===== src/rtl/clk_div_multi_if.sv =====
// Bundle of control and status signals between a controller and the
// multi-channel clock divider.
interface clk_div_multi_if #(
  parameter int N_CH  = 4,
  parameter int DIV_W = 16
);
  // No handshake: en and mode are levels. load is a one-cycle strobe and is
  // accepted on every cycle it is high. Outputs are registered in the divider.
  logic [N_CH-1:0]       en;
  logic [N_CH-1:0]       mode;
  logic [N_CH*DIV_W-1:0] div_value;
  logic [N_CH-1:0]       load;
  logic [N_CH-1:0]       clk_out;
  logic [N_CH-1:0]       tick;
  logic [N_CH-1:0]       pending;
  logic [N_CH-1:0]       dbg_state;

  modport master (
    output en, mode, div_value, load,
    input  clk_out, tick, pending, dbg_state
  );

  modport slave (
    input  en, mode, div_value, load,
    output clk_out, tick, pending, dbg_state
  );
endinterface


===== src/rtl/clk_div_multi.sv =====
// Multi-channel programmable clock divider. Divisor updates are shadowed and
// applied only at period boundaries or while a channel is stopped.
module clk_div_multi #(
  parameter int N_CH    = 4,
  parameter int DIV_W   = 16,
  parameter int RST_DIV = 0
) (
  input  logic            clk,
  input  logic            rst_n,
  clk_div_multi_if.slave  bus
);

  localparam logic [0:0]       ST_STOP = 1'b0;
  localparam logic [0:0]       ST_RUN  = 1'b1;
  localparam logic [DIV_W-1:0] RST_ACT = DIV_W'(RST_DIV);

  // A stored divisor of 1 cannot produce a clock, so it runs as 2.
  function automatic logic [DIV_W-1:0] eff_div(input logic [DIV_W-1:0] d);
    return (d == DIV_W'(1)) ? DIV_W'(2) : d;
  endfunction

  logic [N_CH-1:0] clk_v;
  logic [N_CH-1:0] tick_v;
  logic [N_CH-1:0] pend_v;
  logic [N_CH-1:0] state_v;

  for (genvar i = 0; i < N_CH; i++) begin : g_ch
    logic [DIV_W-1:0] cnt_q, cnt_nx;
    logic [DIV_W-1:0] act_q, act_nx;
    logic [DIV_W-1:0] pdiv_q, pdiv_nx;
    logic [DIV_W-1:0] eff_q, eff_nx;
    logic [DIV_W-1:0] dv;
    logic [0:0]       state_q, state_nx;
    logic             pend_q, pend_nx;
    logic             clk_q, clk_nx;
    logic             tick_q, tick_nx;
    logic             run_now;
    logic             last;
    logic             window;

    assign dv = bus.div_value[i*DIV_W +: DIV_W];

    // state_q says whether the cycle now on the outputs is a running cycle;
    // cnt_q is the position within the period of that same cycle.
    always_comb begin
      eff_q   = eff_div(act_q);
      run_now = bus.en[i] && (act_q != '0);
      last    = (state_q == ST_RUN) && (cnt_q == eff_q - DIV_W'(1));
      // Cycles where a new divisor may take over without creating a runt.
      window  = last || (state_q == ST_STOP) || !run_now;

      act_nx  = act_q;
      pdiv_nx = pdiv_q;
      pend_nx = pend_q;
      if (bus.load[i]) begin
        if (window) begin
          act_nx  = dv;
          pend_nx = 1'b0;
        end else begin
          pdiv_nx = dv;
          pend_nx = 1'b1;
        end
      end else if (pend_q && window) begin
        act_nx  = pdiv_q;
        pend_nx = 1'b0;
      end

      eff_nx   = eff_div(act_nx);
      state_nx = (bus.en[i] && (act_nx != '0)) ? ST_RUN : ST_STOP;

      if ((state_nx == ST_STOP) || window) begin
        cnt_nx = '0;
      end else begin
        cnt_nx = cnt_q + DIV_W'(1);
      end

      clk_nx  = 1'b0;
      tick_nx = 1'b0;
      if (state_nx == ST_RUN) begin
        tick_nx = (cnt_nx == '0);
        clk_nx  = bus.mode[i] ? (cnt_nx == '0) : (cnt_nx < (eff_nx >> 1));
      end
    end

    always_ff @(posedge clk or negedge rst_n) begin
      if (!rst_n) begin
        cnt_q   <= '0;
        act_q   <= RST_ACT;
        pdiv_q  <= '0;
        pend_q  <= 1'b0;
        state_q <= ST_STOP;
        clk_q   <= 1'b0;
        tick_q  <= 1'b0;
      end else begin
        cnt_q   <= cnt_nx;
        act_q   <= act_nx;
        pdiv_q  <= pdiv_nx;
        pend_q  <= pend_nx;
        state_q <= state_nx;
        clk_q   <= clk_nx;
        tick_q  <= tick_nx;
      end
    end

    assign clk_v[i]   = clk_q;
    assign tick_v[i]  = tick_q;
    assign pend_v[i]  = pend_q;
    assign state_v[i] = state_q[0];
  end

  assign bus.clk_out   = clk_v;
  assign bus.tick      = tick_v;
  assign bus.pending   = pend_v;
  assign bus.dbg_state = state_v;

endmodule


===== src/flat_wrapper.sv =====
// flat-port wrapper written by rule: the top's interface ports become plain ports
module clk_div_multi_flat 
#(
  parameter int N_CH    = 4,
  parameter int DIV_W   = 16,
  parameter int RST_DIV = 0
)
  (clk, rst_n, bus_en, bus_mode, bus_div_value, bus_load, bus_clk_out, bus_tick, bus_pending, bus_dbg_state);
  clk_div_multi_if #(.N_CH(N_CH), .DIV_W(DIV_W)) bus_i ();
  input  logic clk;
  input  logic rst_n;
  input wire logic [$bits(bus_i.en)-1:0] bus_en;
  input wire logic [$bits(bus_i.mode)-1:0] bus_mode;
  input wire logic [$bits(bus_i.div_value)-1:0] bus_div_value;
  input wire logic [$bits(bus_i.load)-1:0] bus_load;
  output wire logic [$bits(bus_i.clk_out)-1:0] bus_clk_out;
  output wire logic [$bits(bus_i.tick)-1:0] bus_tick;
  output wire logic [$bits(bus_i.pending)-1:0] bus_pending;
  output wire logic [$bits(bus_i.dbg_state)-1:0] bus_dbg_state;
  assign bus_i.en = bus_en;
  assign bus_i.mode = bus_mode;
  assign bus_i.div_value = bus_div_value;
  assign bus_i.load = bus_load;
  assign bus_clk_out = bus_i.clk_out;
  assign bus_tick = bus_i.tick;
  assign bus_pending = bus_i.pending;
  assign bus_dbg_state = bus_i.dbg_state;
  clk_div_multi #(.N_CH(N_CH), .DIV_W(DIV_W), .RST_DIV(RST_DIV)) u_core (.clk(clk), .rst_n(rst_n), .bus(bus_i));
endmodule

===== config.mk =====
export PLATFORM = asap7
export DESIGN_NAME = clk_div_multi_flat
export DESIGN_NICKNAME = d
export VERILOG_FILES = /design/src/rtl/clk_div_multi_if.sv /design/src/rtl/clk_div_multi.sv /design/src/flat_wrapper.sv
export SDC_FILE = /design/constraint.sdc
export NUM_CORES = 1
export LEC_CHECK = 0
export BUFFER_PORTS_ARGS = -buffer_cell BUFx2_ASAP7_75t_R
export CAP_MARGIN = 20
export CORE_MARGIN = 2.5
export CORE_UTILIZATION = 40
export CORNER = TC
export DETAILED_ROUTE_END_ITERATION = 6
export GPL_ROUTABILITY_DRIVEN = 0
export SLEW_MARGIN = 20
export SYNTH_ARGS = -nofsm -noshare
export SYNTH_HDL_FRONTEND = slang
export SYNTH_SLANG_ARGS = --single-unit

===== constraint.sdc =====
# times in ps, capacitances in fF
create_clock -name clk -period 830 [get_ports clk]
set_clock_uncertainty 15 [all_clocks]
set_input_delay 0 -clock clk [delete_from_list [all_inputs] [get_ports clk]]
set_output_delay 0 -clock clk [all_outputs]
set_load 0.5 [all_outputs]

===== asap7_excerpts/config.mk =====
# Excerpt of asap7/config.mk
# A value set with ?= is a default, which the design's own settings replace.
export DONT_USE_CELLS          = *x1p*_ASAP7* *xp*_ASAP7*
export DONT_USE_CELLS          += SDF* ICG*
export IO_PLACER_H             ?= M4
export IO_PLACER_V             ?= M5
export MIN_ROUTING_LAYER       ?= M2
export MIN_CLK_ROUTING_LAYER   ?= M4
export MAX_ROUTING_LAYER       ?= M7

===== asap7_excerpts/tech.lef =====
# Excerpt of asap7/lef/asap7_tech_1x_201209.lef
LAYER M1
  TYPE ROUTING ;
  DIRECTION VERTICAL ;
  PITCH 0.036 ;
  WIDTH 0.018 ;
END M1
LAYER M2
  TYPE ROUTING ;
  DIRECTION HORIZONTAL ;
  WIDTH 0.018 ;
  PITCH 0.045 0.036 ;
END M2
LAYER M3
  TYPE ROUTING ;
  DIRECTION VERTICAL ;
  PITCH 0.036 ;
  WIDTH 0.018 ;
END M3
LAYER M4
  TYPE ROUTING ;
  DIRECTION HORIZONTAL ;
  PITCH 0.048 ;
  WIDTH 0.024 ;
END M4
LAYER M5
  TYPE ROUTING ;
  DIRECTION VERTICAL ;
  PITCH 0.048 ;
  WIDTH 0.024 ;
END M5
LAYER M6
  TYPE ROUTING ;
  DIRECTION HORIZONTAL ;
  PITCH 0.064 ;
  WIDTH 0.032 ;
END M6
LAYER M7
  TYPE ROUTING ;
  DIRECTION VERTICAL ;
  PITCH 0.064 ;
  WIDTH 0.032 ;
  TYPE ROUTING ;
  DIRECTION VERTICAL ;
END M7
# Excerpt of asap7/lef/asap7sc7p5t_28_R_1x_220121a.lef
SITE asap7sc7p5t
  CLASS CORE ;
  SIZE 0.054 BY 0.270 ;
END asap7sc7p5t

===== asap7_excerpts/setRC.tcl =====
# Excerpt of asap7/setRC.tcl
# kohm/um and fF/um, for estimates until the routed wires are extracted.
set_layer_rc -layer M2 -resistance 4.62311E-02 -capacitance 1.84542E-01
set_layer_rc -layer M3 -resistance 3.63251E-02 -capacitance 1.53955E-01
set_layer_rc -layer M4 -resistance 2.03083E-02 -capacitance 1.89434E-01
set_layer_rc -layer M5 -resistance 1.93005E-02 -capacitance 1.71593E-01
set_layer_rc -layer M6 -resistance 1.18619E-02 -capacitance 1.76146E-01
set_layer_rc -layer M7 -resistance 1.25311E-02 -capacitance 1.47030E-01
set_wire_rc -signal -resistance 3.23151E-02 -capacitance 1.73323E-01
set_wire_rc -clock -resistance 5.13971E-02 -capacitance 1.44549E-01

===== asap7_excerpts/cells.lib =====
/* An excerpt, not the whole library; the values are those that the flow read. It holds, for a
   selection of cell families, the type with the most total area after synthesis of the first run.
   It also covers part of the worst setup path after layout of the first run. Delay tables are given
   for some arcs of that path, cut to the rows and columns near its slews and loads. Where several
   tables fit an arc's edges, the slowest sets its delay; tables that set no delay on this path are
   left out. The other tables are samples, cut to their first index points. All files have the units
   and conditions of the first. Everything else is left out. */
/* asap7/lib/NLDM/asap7sc7p5t_AO_RVT_TT_nldm_211120.lib.gz */
library (asap7sc7p5t_AO_RVT_TT_nldm_211120) {
  delay_model : table_lookup;
  capacitive_load_unit (1,ff);
  leakage_power_unit : "1pW";
  time_unit : "1ps";
  voltage_unit : "1V";
  nom_temperature : 25;
  nom_voltage : 0.7;
  operating_conditions (PVT_0P7V_25C) {
    process : 1;
    temperature : 25;
    voltage : 0.7;
  }
  lu_table_template (delay_template_7x7_x1) {
    variable_1 : input_net_transition;
    variable_2 : total_output_net_capacitance;
  }
  cell (AO21x1_ASAP7_75t_R) {
    area : 0.08748;
    leakage_power () {
      value : 121.333;
    }
    pin (Y) {
      direction : output;
      function : "(A1 * A2) + (B)";
      max_capacitance : 46.08;
    }
    pin (A1) {
      direction : input;
      capacitance : 0.556025;
      rise_capacitance : 0.556025;
      fall_capacitance : 0.547479;
    }
    pin (A2) {
      direction : input;
      capacitance : 0.57002;
      rise_capacitance : 0.57002;
      fall_capacitance : 0.56961;
    }
    pin (B) {
      direction : input;
      capacitance : 0.570737;
      rise_capacitance : 0.56451;
      fall_capacitance : 0.570737;
    }
  }
  cell (AOI21x1_ASAP7_75t_R) {
    area : 0.11664;
    pin (Y) {
      direction : output;
      function : "(!A1 * !B) + (!A2 * !B)";
      max_capacitance : 23.04;
      timing () {
        related_pin : "B";
        timing_sense : negative_unate;
        timing_type : combinational;
        when : "(A1 * !A2)";
        cell_rise (delay_template_7x7_x1) {
          index_1 ("5, 10");
          index_2 ("0.36, 0.72, 1.44");
          values ( \
            "8.80199, 10.2761, 13.1697", \
            "10.3047, 11.7541, 14.7002" \
          );
        }
      }
    }
    pin (A1) {
      direction : input;
      capacitance : 1.11252;
      rise_capacitance : 1.09883;
      fall_capacitance : 1.11252;
    }
    pin (A2) {
      direction : input;
      capacitance : 0.963289;
      rise_capacitance : 0.963289;
      fall_capacitance : 0.962465;
    }
    pin (B) {
      direction : input;
      capacitance : 1.13437;
      rise_capacitance : 1.13437;
      fall_capacitance : 1.1324;
    }
  }
}
/* asap7/lib/NLDM/asap7sc7p5t_INVBUF_RVT_TT_nldm_220122.lib.gz */
library (asap7sc7p5t_INVBUF_RVT_TT_nldm_211120) {
  cell (BUFx2_ASAP7_75t_R) {
    area : 0.0729;
    leakage_power () {
      value : 136.426;
    }
    pin (Y) {
      direction : output;
      function : "A";
      max_capacitance : 92.16;
    }
    pin (A) {
      direction : input;
      capacitance : 0.534279;
      rise_capacitance : 0.534279;
      fall_capacitance : 0.53423;
    }
  }
}
/* asap7/lib/NLDM/asap7sc7p5t_SEQ_RVT_TT_nldm_220123.lib */
library (asap7sc7p5t_SEQ_RVT_TT_nldm_220123) {
  lu_table_template (delay_template_7x7) {
    variable_1 : input_net_transition;
    variable_2 : total_output_net_capacitance;
  }
  power_lut_template (passive_power_template_7x1) {
    variable_1 : input_transition_time;
  }
  cell (DFFASRHQNx1_ASAP7_75t_R) {
    area : 0.37908;
    leakage_power () {
      value : 288.555;
    }
    pin (QN) {
      direction : output;
      function : "IQN";
      max_capacitance : 46.08;
      timing () {
        related_pin : "CLK";
        timing_sense : non_unate;
        timing_type : rising_edge;
        cell_rise (delay_template_7x7) {
          index_1 ("5, 10, 20, 40");
          index_2 ("2.88, 5.76");
          values ( \
            "65.0016, 79.1087", \
            "66.7304, 80.8384", \
            "70.0939, 84.197", \
            "75.668, 89.7751" \
          );
        }
      }
    }
    pin (CLK) {
      direction : input;
      capacitance : 0.462899;
      rise_capacitance : 0.462899;
      fall_capacitance : 0.461096;
      internal_power () {
        when : "(!D * !RESETN * !SETN * !QN)";
        rise_power (passive_power_template_7x1) {
          index_1 ("5, 10, 20");
          values ( \
            "0.267014, 0.264108, 0.259228" \
          );
        }
      }
    }
    pin (D) {
      direction : input;
      capacitance : 0.561679;
      rise_capacitance : 0.561679;
      fall_capacitance : 0.558755;
    }
    pin (RESETN) {
      direction : input;
      capacitance : 0.73979;
      rise_capacitance : 0.73979;
      fall_capacitance : 0.737324;
    }
    pin (SETN) {
      direction : input;
      capacitance : 1.07945;
      rise_capacitance : 1.07724;
      fall_capacitance : 1.07945;
    }
    ff (IQN,IQNN) {
      clear : "!SETN";
      clocked_on : "CLK";
      next_state : "!D";
      preset : "!RESETN";
    }
  }
}
/* asap7/lib/NLDM/asap7sc7p5t_SIMPLE_RVT_TT_nldm_211120.lib.gz */
library (asap7sc7p5t_SIMPLE_RVT_TT_nldm_211120) {
  lu_table_template (delay_template_7x7_x1) {
    variable_1 : input_net_transition;
    variable_2 : total_output_net_capacitance;
  }
  power_lut_template (power_template_7x7_x1) {
    variable_1 : input_transition_time;
    variable_2 : total_output_net_capacitance;
  }
  cell (AND2x2_ASAP7_75t_R) {
    area : 0.08748;
    pin (Y) {
      direction : output;
      function : "(A * B)";
      max_capacitance : 92.16;
      timing () {
        related_pin : "A";
        timing_sense : positive_unate;
        timing_type : combinational;
        cell_fall (delay_template_7x7_x1) {
          index_1 ("10, 20, 40");
          index_2 ("1.44, 2.88, 5.76");
          values ( \
            "21.725, 24.9537, 30.1952", \
            "25.4196, 28.5315, 33.8085", \
            "32.0602, 35.2617, 40.5906" \
          );
        }
      }
    }
    pin (A) {
      direction : input;
      capacitance : 0.483326;
      rise_capacitance : 0.483326;
      fall_capacitance : 0.470103;
    }
    pin (B) {
      direction : input;
      capacitance : 0.526322;
      rise_capacitance : 0.526025;
      fall_capacitance : 0.526322;
    }
  }
  cell (AND3x1_ASAP7_75t_R) {
    area : 0.08748;
    leakage_power () {
      value : 100.76;
    }
    pin (Y) {
      direction : output;
      function : "(A * B * C)";
      max_capacitance : 46.08;
      internal_power () {
        related_pin : "C";
        rise_power (power_template_7x7_x1) {
          index_1 ("5, 10");
          index_2 ("0.72, 1.44, 2.88");
          values ( \
            "0.0961498, 0.100344, 0.104852", \
            "0.092988, 0.09699, 0.101525" \
          );
        }
      }
    }
    pin (A) {
      direction : input;
      capacitance : 0.589755;
      rise_capacitance : 0.589102;
      fall_capacitance : 0.589755;
    }
    pin (B) {
      direction : input;
      capacitance : 0.553015;
      rise_capacitance : 0.553015;
      fall_capacitance : 0.541101;
    }
    pin (C) {
      direction : input;
      capacitance : 0.55229;
      rise_capacitance : 0.55229;
      fall_capacitance : 0.539277;
    }
  }
  cell (NAND2x1_ASAP7_75t_R) {
    area : 0.08748;
    leakage_power () {
      value : 91.2355;
    }
    pin (Y) {
      direction : output;
      function : "(!A) + (!B)";
      max_capacitance : 46.08;
    }
    pin (A) {
      direction : input;
      capacitance : 0.990183;
      rise_capacitance : 0.990183;
      fall_capacitance : 0.953971;
    }
    pin (B) {
      direction : input;
      capacitance : 0.990331;
      rise_capacitance : 0.988843;
      fall_capacitance : 0.990331;
    }
  }
  cell (XNOR2x2_ASAP7_75t_R) {
    area : 0.16038;
    pin (Y) {
      direction : output;
      function : "(A * B) + (!A * !B)";
      max_capacitance : 92.16;
      timing () {
        related_pin : "B";
        timing_sense : negative_unate;
        timing_type : combinational;
        when : "!A";
        cell_fall (delay_template_7x7_x1) {
          index_1 ("5, 10, 20, 40");
          index_2 ("1.44, 2.88, 5.76");
          values ( \
            "34.1295, 37.7838, 43.7251", \
            "35.6131, 39.2336, 45.1802", \
            "38.2382, 41.883, 47.8217", \
            "42.1618, 45.8018, 51.7357" \
          );
        }
      }
    }
    pin (A) {
      direction : input;
      capacitance : 0.972655;
      rise_capacitance : 0.968393;
      fall_capacitance : 0.972655;
    }
    pin (B) {
      direction : input;
      capacitance : 0.940348;
      rise_capacitance : 0.940348;
      fall_capacitance : 0.83577;
    }
  }
}

# The excerpt's cells in the synthesized netlist of the first run
# synth_cell_usage
lib_cell	count	total_area_um2
DFFASRHQNx1	208	78.849
AND3x1	125	10.935
BUFx2	137	9.987
AO21x1	110	9.623
NAND2x1	101	8.835
XNOR2x2	53	8.500
AND2x2	75	6.561
AOI21x1	27	3.149
types not in the excerpt (41)	957	101.287
total	1793	237.727

# Worst setup path after layout of the first run, arc by arc
# Extracted parasitics: loads include the wires, and delays are computed at the effective capacitance, not at the whole load.
# layout_launch
path_type	reg-to-reg
launch_clock_arrival_ps	85.9
# layout_arcs
lib_cell	pins	edges	wire_delay_in_ps	input_slew_ps	fanout	output_load_fF	arc_delay_ps	t_out_ps
DFFASRHQNx1	CLK->QN	rise->rise	0.0	15.4	7	5.65	81.7	167.6
AND4x1	D->Y	rise->rise	0.8	64.1	10	9.16	73.5	241.9
AND4x1	A->Y	rise->rise	1.0	91.3	3	2.25	52.2	295.1
OR2x2	B->Y	rise->rise	0.1	29.5	2	2.19	27.3	322.5
XNOR2x2	B->Y	rise->fall	0.2	16.6	1	0.76	35.6	358.3
OR5x1	C->Y	fall->fall	0.1	10.8	19	15.66	98.8	457.1
OA21x2	A1->Y	fall->fall	2.9	125.1	21	16.69	68.7	528.8
AO21x1	B->Y	fall->fall	5.3	73.2	2	1.30	36.7	570.7
BUFx2	A->Y	fall->fall	0.1	15.1	1	1.13	21.3	592.1
NAND2x1	A->Y	fall->rise	0.1	8.6	2	1.82	16.1	608.4
XNOR2x2	B->Y	rise->fall	0.2	22.6	1	0.66	36.8	645.3
AND4x1	B->Y	fall->fall	0.1	9.2	2	1.80	20.1	665.4
AND2x2	A->Y	fall->fall	0.3	16.1	1	1.22	23.5	689.2
OA22x2	B1->Y	fall->fall	0.2	9.3	1	0.58	25.0	714.4
BUFx2	A->Y	fall->fall	0.0	9.0	1	1.23	19.4	733.8
AOI21x1	B->Y	fall->rise	0.1	8.9	1	0.58	10.9	744.8
BUFx2	A->Y	rise->rise	0.0	13.5	1	0.75	18.5	763.3
# layout_capture
arrival_time_ps	763.4
required_time_ps	879.0
path_slack_ps	115.6

==> results, run 1 <==
- For this design, the sink count on the clock tree is 208.
- The number of iterations in the first detailed-routing pass is 4.
- The tightest hold margin is 4.53 ps.
- In the post-synthesis netlist, the cell with the most instances is DFFASRHQNx1_ASAP7_75t_R.
- The timing-limited maximum frequency is 1400 MHz.
- The slack of the critical path is 116 ps.
- The final count of hold timing violations is 0.
- The number of placed instances, taps included is 2,119.
- The depth of the worst register-to-register path is 16.
- The type of element launching the critical path is a flip-flop.
- The overall die width is 29.4 µm.
- The floorplan core area is 584 µm².
- The worst slew margin relative to its limit is 34.1%.
- The clock transition time at the flip-flop clock pins of the worst setup and hold paths is 15 ps.
- The power share of the sequential group is 35.0%.
- The path with the worst hold slack has its endpoint at u_core.g_ch[1].clk_q$_DFF_PN0_.
- During I/O placement, the number of pins put on the boundary was 94.
- The clock network power share is 29.2%.
- Walking the worst path, the cells encountered are AND4x1 -> AND4x1 -> OR2x2 -> XNOR2x2 -> OR5x1 -> OA21x2 -> AO21x1 -> BUFx2 -> NAND2x1 -> XNOR2x2 -> AND4x1 -> AND2x2 -> OA22x2 -> BUFx2 -> AOI21x1 -> BUFx2.
- The tree is rooted in a BUFx8_ASAP7_75t_R.
- The via count of the first global-routing pass is 17,380.
- The total overflow left after global routing is 0.
- The timing startpoint of the critical path is u_core.g_ch[1].act_q[2]$_DFF_PN0_.
- The proportion of synthesized flip-flops having asynchronous set or reset is 100%.
- The endpoint of the worst register-to-register path is u_core.g_ch[1].clk_q$_DFF_PN0_.
- The fraction of final layout cells with drive strength greater than 1 is 40.0%.
- Dividing total power by cell area gives a power density of 3030 nW/µm².
- The accumulated negative setup slack is 0 ps.
- The synthesized area divided by synthesized cell count is 0.133 µm².
- The post-route clock period utilization is 86.1%.
- Global routing consumed, over all layers together, 7.92% of the routing resources.
- For flop-to-flop paths, the worst setup slack is 116 ps.
- The starting density of the core is 40.7%.
- The kind of end point of the critical path is a flip-flop.
- The run finished with clean final reports.
- The sum of internal, switching and leakage power is 857 µW.
- The time the final worst path needs with I/O delays and setup is 714 ps.
- The launching point of the worst reg2reg path is u_core.g_ch[1].act_q[2]$_DFF_PN0_.
- By count the netlist is led by DFFASRHQNx1_ASAP7_75t_R, INVx1_ASAP7_75t_R, BUFx2_ASAP7_75t_R.
- The die area is 863 µm².
- The TritonCTS clock tree is done.
- The cell taking the most area after synthesis is DFFASRHQNx1_ASAP7_75t_R.
- On the critical path, the stage with the largest delay is an instance of OR5x1_ASAP7_75t_R.
- The post-synthesis register bit count is 208.
- For this run, design rule violations remaining after detail routing come to 0.
- The maximum vdd drop is 1.28 mV.
- The required time of the critical path is 879 ps.
- In the synthesized netlist, the number of instances is 1,793.
- The detailed-route vias per instance is 7.47.
- The buffers plus inverters on the worst setup path is 3.
- The vertical die dimension is 29.4 µm.
- For this run, the number of Yosys warnings is 1.
- For this run, the number of standard cells in the final layout without fillers is 2,560.
- Once layout is complete, the utilization of the core stands at 48.5%.
- The switching part of the total is 35.8%.
- The routed length per instance is 2.28 µm.
- Wires add up to 5840 µm.
- The clock passes through at most 3 buffers.
- Cell internal power was estimated by the tool at 550 µW.
- The total number of nets in the final design is 2,452.
- The final max-slew violation count is 0.
- The count of vias placed by the detailed router is 19,111.
- The area after detailed placement is 247 µm².
- The total setup violations reported at the end of the flow is 0.
- In this run the remaining antenna-violating nets after routing total 0.
- The cell area that synthesis handed to floorplanning was 238 µm².
- Entering global routing, the biggest net connects 100 pins.
- The maximum single-stage delay on the critical path is 99 ps.
- The area growth from synthesis to layout is 19.2%.
- The worst hold path cell count is 8.
- The critical path crosses 16 cells after its start point.
- At the pin with the least slew margin, the transition time is 211 ps.
- Of all nets on the critical path, the largest fanout is 21.
- The topmost layer with routed signal wires is M5.
- The cell class contributing the biggest share of worst-path delay is simple AND/OR/NAND/NOR gates.
- Summed over all cells, the static leakage comes to 199 nW.
- The sum of net half-perimeters after detailed placement is 4120 µm.
- The clock reaches the later pin of the worst-skew pair after 87 ps.
- The total routed wire length on the M2 layer is 2300 µm.
- Setup repair after global routing left no endpoint under its margin.
- The number of cell rows is 89.
- The analysis attributes to net switching a power of 307 µW.
- In the post-synthesis netlist, the biggest area contributors are DFFASRHQNx1_ASAP7_75t_R, AND3x1_ASAP7_75t_R, BUFx2_ASAP7_75t_R, AO21x1_ASAP7_75t_R, NAND2x1_ASAP7_75t_R.
- The global-route wire length before repair is 9140 µm.
- The finished cells cover 283 µm².
- Timing analysis after detailed placement gives a worst setup slack of 163 ps.
- During placement, the flow inserted port buffers numbering 93.
- In this run the biggest area consumer among cell types represents 33.2% of the synthesized area.
- The routed design uses 2930 µm of M3 wire.
- The number of buffers inserted during clock tree synthesis is 15.
- The sequential-to-total area share from yosys stat is 33.2%.
- The logic gate share of total power is 35.9%.
- The number of violations reported at the end of detailed-routing iteration 0 is 456.
- The worst hold path class is input port to flip-flop.
- The number of distinct library cell variants in the gate-level netlist after synthesis is 49.
- The sum of M4 wire segment lengths after detailed routing is 481 µm.
- Max-cap violations in this run came to 0.
- The number of antenna cells inserted is 0.
- In this run the number of H-tree levels came out at 1.
- The worst hold path startpoint is bus_mode[1].
- Among all flip-flop cells after synthesis, the most frequent one is DFFASRHQNx1_ASAP7_75t_R.
- The startpoint-to-endpoint class of the critical path is flip-flop to flip-flop.
- The signal arrival time at the worst endpoint is 763 ps.
[registers in the layout (all words and copies together) (netlist names)]
| name | count |
|---|---|
| u_core.g_ch.act_q | 64 |
| u_core.g_ch.cnt_q | 64 |
| u_core.g_ch.pdiv_q | 64 |
| u_core.g_ch.clk_q | 4 |
| u_core.g_ch.pend_q | 4 |
| u_core.g_ch.state_q | 4 |
| u_core.g_ch.tick_q | 4 |
[cells by family (layout without fill, tap and decap cells)]
group	Yosys count	after routing	share of synthesized area, %
AO/OA/AOI/OAI	430	430	22.6
XOR/XNOR	108	108	7.29
adder cells (fa/ha/maj)	19	19	1.05
buffers and inverters	336	718	8.52
flip-flops	208	208	33.2
other	1	208	0.0184
AND/OR/NAND/NOR	691	691	27.4
[area by class of cell]
type	count	area, µm²
repair buffers	512	38.0
fillers	2912	301
inverters	181	7.95
multi-input cells	1248	139
clock buffers	20	5.28
flip-flops and latches	208	78.8
clock inverters	5	0.467
well taps	178	5.19
tie cells	208	9.10
[cell usage in the layout, fill, tap and decap left out, drive strengths merged, types with 3 or more instances in the layout]
master,n
BUF,532
DFFASRHQN,208
TIEHI,208
INV,186
AND3,128
AO21,111
NAND2,101
NOR2,96
OR3,85
AND2,76
OA21,69
AND4,61
XOR2,54
XNOR2,54
OR2,51
OAI21,39
OR4,38
AOI21,27
OA22,25
OA211,24
AND5,22
MAJ,19
AO221,19
AO32,18
AO22,17
AOI211,15
OR5,15
AO31,15
AOI221,14
AOI22,13
NOR3,10
NAND3,8
AO211,7
OAI22,7
OA31,5
OA221,3
[worst max path at each step]
stage                                                 to  slack, ps
after floorplan           u_core.g_ch[1].clk_q$_DFF_PN0_        229
final                     u_core.g_ch[1].clk_q$_DFF_PN0_        116
after global routing      u_core.g_ch[1].clk_q$_DFF_PN0_         95
after global placement    u_core.g_ch[1].clk_q$_DFF_PN0_        174
after CTS                 u_core.g_ch[1].clk_q$_DFF_PN0_        116
after detailed placement  u_core.g_ch[1].clk_q$_DFF_PN0_        163
[routing by layer]
layer	GRT usage (%)	up-vias
M7	0	-
M6	0	0
M5	1.38	0
M4	1.31	108
M3	16.8	1049
M2	18.7	10723
M1	-	7231
[repair_timing]
action,in CTS,in global routing
hold endpoints to repair,328,0
setup endpoints to repair,0,0
hold buffers,415,0
setup buffers,0,0
[tightest hold or removal path: cells and delay by family]
| family | cells | cell delay [ps] |
|---|---|---|
| buf+inv | 5 | 80 |
| compound gates | 2 | 23 |
| simple gates | 1 | 15 |
[power groups by stage]
| stage | Sequential (mW) | Combinational [mW] | Clock (mW) |
|---|---|---|---|
| final | 0.300 | 0.307 | 0.250 |
| after global routing | 0.302 | 0.322 | 0.264 |
| after CTS | 0.300 | 0.304 | 0.255 |
| after detailed placement | 0.304 | 0.258 | 0 |
| after global placement | 0.304 | 0.257 | 0 |
| after floorplan | 0.288 | 0.240 | 0 |
Note: power is estimated with default switching activity, not from simulation.
==> inputs of run 2 (changes only) <==
--- a/config.mk
+++ b/config.mk
@@ -7,11 +7,13 @@
 export LEC_CHECK = 0
 export BUFFER_PORTS_ARGS = -buffer_cell BUFx2_ASAP7_75t_R
 export CAP_MARGIN = 20
+export CORE_ASPECT_RATIO = 0.6
 export CORE_MARGIN = 2.5
-export CORE_UTILIZATION = 40
+export CORE_UTILIZATION = 50
 export CORNER = TC
 export DETAILED_ROUTE_END_ITERATION = 6
 export GPL_ROUTABILITY_DRIVEN = 0
+export PLACE_DENSITY = 0.69
 export SLEW_MARGIN = 20
 export SYNTH_ARGS = -nofsm -noshare
 export SYNTH_HDL_FRONTEND = slang
==> constraint.sdc (replaced) <==
# times in ps, capacitances in fF
create_clock -name clk -period 810 [get_ports clk]
set_clock_uncertainty 15 [all_clocks]
set_input_delay 0 -clock clk [delete_from_list [all_inputs] [get_ports clk]]
set_output_delay 0 -clock clk [all_outputs]
set_load 0.5 [all_outputs]
==> run 2 against run 1 <==
Net effect: via count rose by 2.8%; die area fell by 16%; clock-buffer cell count rose by 2; sequential share of layout area rose by 0.32 points; fmax fell by 0.76%; wire length rose by 1.5%; non-clock buffer count fell by 25; sequential power rose by 3%; largest cell class unchanged; largest power group unchanged.
==> results, run 2 (same netlist as run 1, synthesis figures left out) <==
- The global-route total usage across every layer is 9.46% (+1.5 points).
- The worst slew margin relative to its limit came to 36.1% (+2.0 points).
- The slew at the pin closest to its max-slew limit came to 204 ps (-6.41 ps).
- The time the final worst path needs with I/O delays and setup is 720 ps (+5.48 ps).
- The timing-limited maximum frequency is 1390 MHz (-0.76%).
- The clock transition time at the flip-flop clock pins of the worst setup and hold paths is 15 ps (about the same).
- The top fanout value on the critical path came to 21 (unchanged).
- The sum of net half-perimeters after detailed placement is 4150 µm (+0.84%).
- The starting density of the core came to 51.4% (+11 points).
- The final cell count without fillers is 2,508 (-2.0%).
- The number of buffers inserted during clock tree synthesis is 14 (-1).
- The count of input and output buffers is 93 (unchanged).
- The floorplan core area was 462 µm² (-21%).
- Setup repair after global routing left no endpoint under its margin.
- The maximum vdd drop is 1.70 mV (+33%).
- The die area is 726 µm² (-16%).
- The run finished with clean final reports.
- In the final layout, the registers with the most flip-flops are u_core.g_ch.act_q: 64 flops, u_core.g_ch.cnt_q: 64 flops, u_core.g_ch.pdiv_q: 64 flops.
- The final count of hold timing violations is 0 (unchanged).
- The total number of nets in the final design is 2,426 (-1.1%).
- The worst setup path is captured at a flip-flop.
- The post-CTS setup-driven buffer insertion count came to 0 (unchanged).
- The slack of the critical path is 90.1 ps (-25.5 ps).
- The sum of internal, switching and leakage power is 863 µW (+0.63%).
- The library cells used most frequently in the layout, excluding fill and tap cells, are BUFx2_ASAP7_75t_R, DFFASRHQNx1_ASAP7_75t_R, TIEHIx1_ASAP7_75t_R.
- The total setup violations reported at the end of the flow is 0 (unchanged).
- The worst-case clock buffer depth was 3 (unchanged).
- The global-route wire length before repair is 9200 µm (+0.72%).
- The overall die width is 33.2 µm (+13%).
- The number of iterations in the first detailed-routing pass is 4 (unchanged).
- The routed length per instance is 2.36 µm (+3.6%).
- The final design utilization is 60.6% (+12 points).
- Relative to the synthesized area, the layout overhead comes to 17.8%.
- The number of cell rows is 61 (-31%).
- The power per unit of standard cell area was 3080 nW/µm² (+1.8%).
- The worst hold path class is input port to async pin.
- The number of placed instances, taps included is 2,093 (-1.2%).
- The detailed-route vias per instance came to 7.84 (+5.0%).
- The number of violations reported at the end of detailed-routing iteration 0 is 612 (+34%).
- The clock tree root buffer cell is BUFx8_ASAP7_75t_R.
- The accumulated negative setup slack is 0 ps (unchanged).
- The vertical die dimension was 21.9 µm (-25%).
- The minimum setup slack after placement is 144 ps (-19.8 ps).
- The total of fill cells in the finished design is 2,338 (-20%).
- The number of remaining DRC errors is 0 (unchanged).
- The most frequent standard cell in the layout excluding fill and tap cells is BUFx2_ASAP7_75t_R.
- The clock latency on the worst-skew pair is 85 ps (-2 ps).
- The total leakage power is 195 nW (-1.6%).
- The global route total overflow is 0 (unchanged).
- The TritonCTS clock tree is done.
- The cts-stage hold buffer count was 392 (-5.5%).
- The count of vias placed by the detailed router was 19,653 (+2.8%).
- The largest net degree at the start of global routing was 111 (+11%).
- The count of pins on the block boundary was 94 (unchanged).
- The number of antenna cells inserted is 0 (unchanged).
- STA classifies the critical path startpoint as a flip-flop.
- The fraction of final layout cells with drive strength greater than 1 came to 39.3% (-0.69 points).
- The via count of the first global-routing pass was 17,321 (-0.34%).
- The number of clock sinks came to 208 (unchanged).
- The depth of the worst register-to-register path is 16 (unchanged).
- The signal arrival time at the worst endpoint is 769 ps (+5 ps).
- The total wire length after detailed routing is 5930 µm (+1.5%).
- The count of H-tree levels built during CTS is 1 (unchanged).
- The remaining number of nets flagged by the antenna check after routing is 0 (unchanged).
- The final max-slew violation count is 0 (unchanged).
- The setup path with the least slack is of type flip-flop to flip-flop.
- The required time of the critical path came to 859 ps (-20 ps).
- The post-route clock period utilization is 88.9% (+2.8 points).
- The number of violations of the max-capacitance limit is 0 (unchanged).
run 2: worst max-delay path, stage by stage (launching register included):
cell                     delay, ps
DFFASRHQNx1_ASAP7_75t_R         84
AND4x1_ASAP7_75t_R              72
AND4x1_ASAP7_75t_R              52
OR2x2_ASAP7_75t_R               28
XNOR2x2_ASAP7_75t_R             36
OR5x1_ASAP7_75t_R               99
OA21x2_ASAP7_75t_R              73
AO21x1_ASAP7_75t_R              37
BUFx2_ASAP7_75t_R               22
NAND2x1_ASAP7_75t_R             16
XNOR2x2_ASAP7_75t_R             37
AND4x1_ASAP7_75t_R              21
AND2x2_ASAP7_75t_R              23
OA22x2_ASAP7_75t_R              25
BUFx2_ASAP7_75t_R               20
AOI21x1_ASAP7_75t_R             12
BUFx2_ASAP7_75t_R               19
run 2: final timing paths:
check                                              startpoint  slack [ps]                               endpoint
max in group asynchronous                               rst_n         702   u_core.g_ch[0].pdiv_q[2]$_DFFE_PN0P_
setup reg to reg            u_core.g_ch[1].act_q[2]$_DFF_PN0_          90         u_core.g_ch[1].clk_q$_DFF_PN0_
min in group clk                                    bus_en[3]           6       u_core.g_ch[3].state_q$_DFF_PN0_
hold reg to reg            u_core.g_ch[0].cnt_q[13]$_DFF_PN0_          68     u_core.g_ch[0].cnt_q[13]$_DFF_PN0_
hold / removal                                          rst_n           4  u_core.g_ch[1].pdiv_q[11]$_DFFE_PN0P_
setup / recovery            u_core.g_ch[1].act_q[2]$_DFF_PN0_          90         u_core.g_ch[1].clk_q$_DFF_PN0_
run 2: layout make-up:
type | count | area, µm² | area share [%]
timing repair buffer | 487 | 35.8 | 12.8
clock inverter | 1 | 0.350 | 0.125
clock buffer | 22 | 5.09 | 1.82
tap | 153 | 4.46 | 1.59
multi-input combinational | 1248 | 139 | 49.5
inverter | 181 | 7.95 | 2.84
tie | 208 | 9.10 | 3.25
sequential | 208 | 78.8 | 28.1
run 2: per-stage QoR:
step	hold WS, ps	area (µm²)
floorplan	-36.2	247
global placement	10.8	246
detailed placement	10.8	246
CTS	0.0209	280
global route	1.69	280
finish	4.35	280
run 2: power breakdown:
part | switching, mW | internal, mW
clock | 0.111 | 0.130
combinational | 0.155 | 0.159
sequential | 0.0449 | 0.263
run 2: metal layers:
layer / track usage, % / wire length [µm] / vias up
M1: - / - / 7178
M2: 24.0 / 2270 / 10769
M3: 18.0 / 2700 / 1580
M4: 2.80 / 821 / 122
M5: 1.33 / 137 / 4
M6: 0 / 4 / 0
M7: 0 / 0 / -
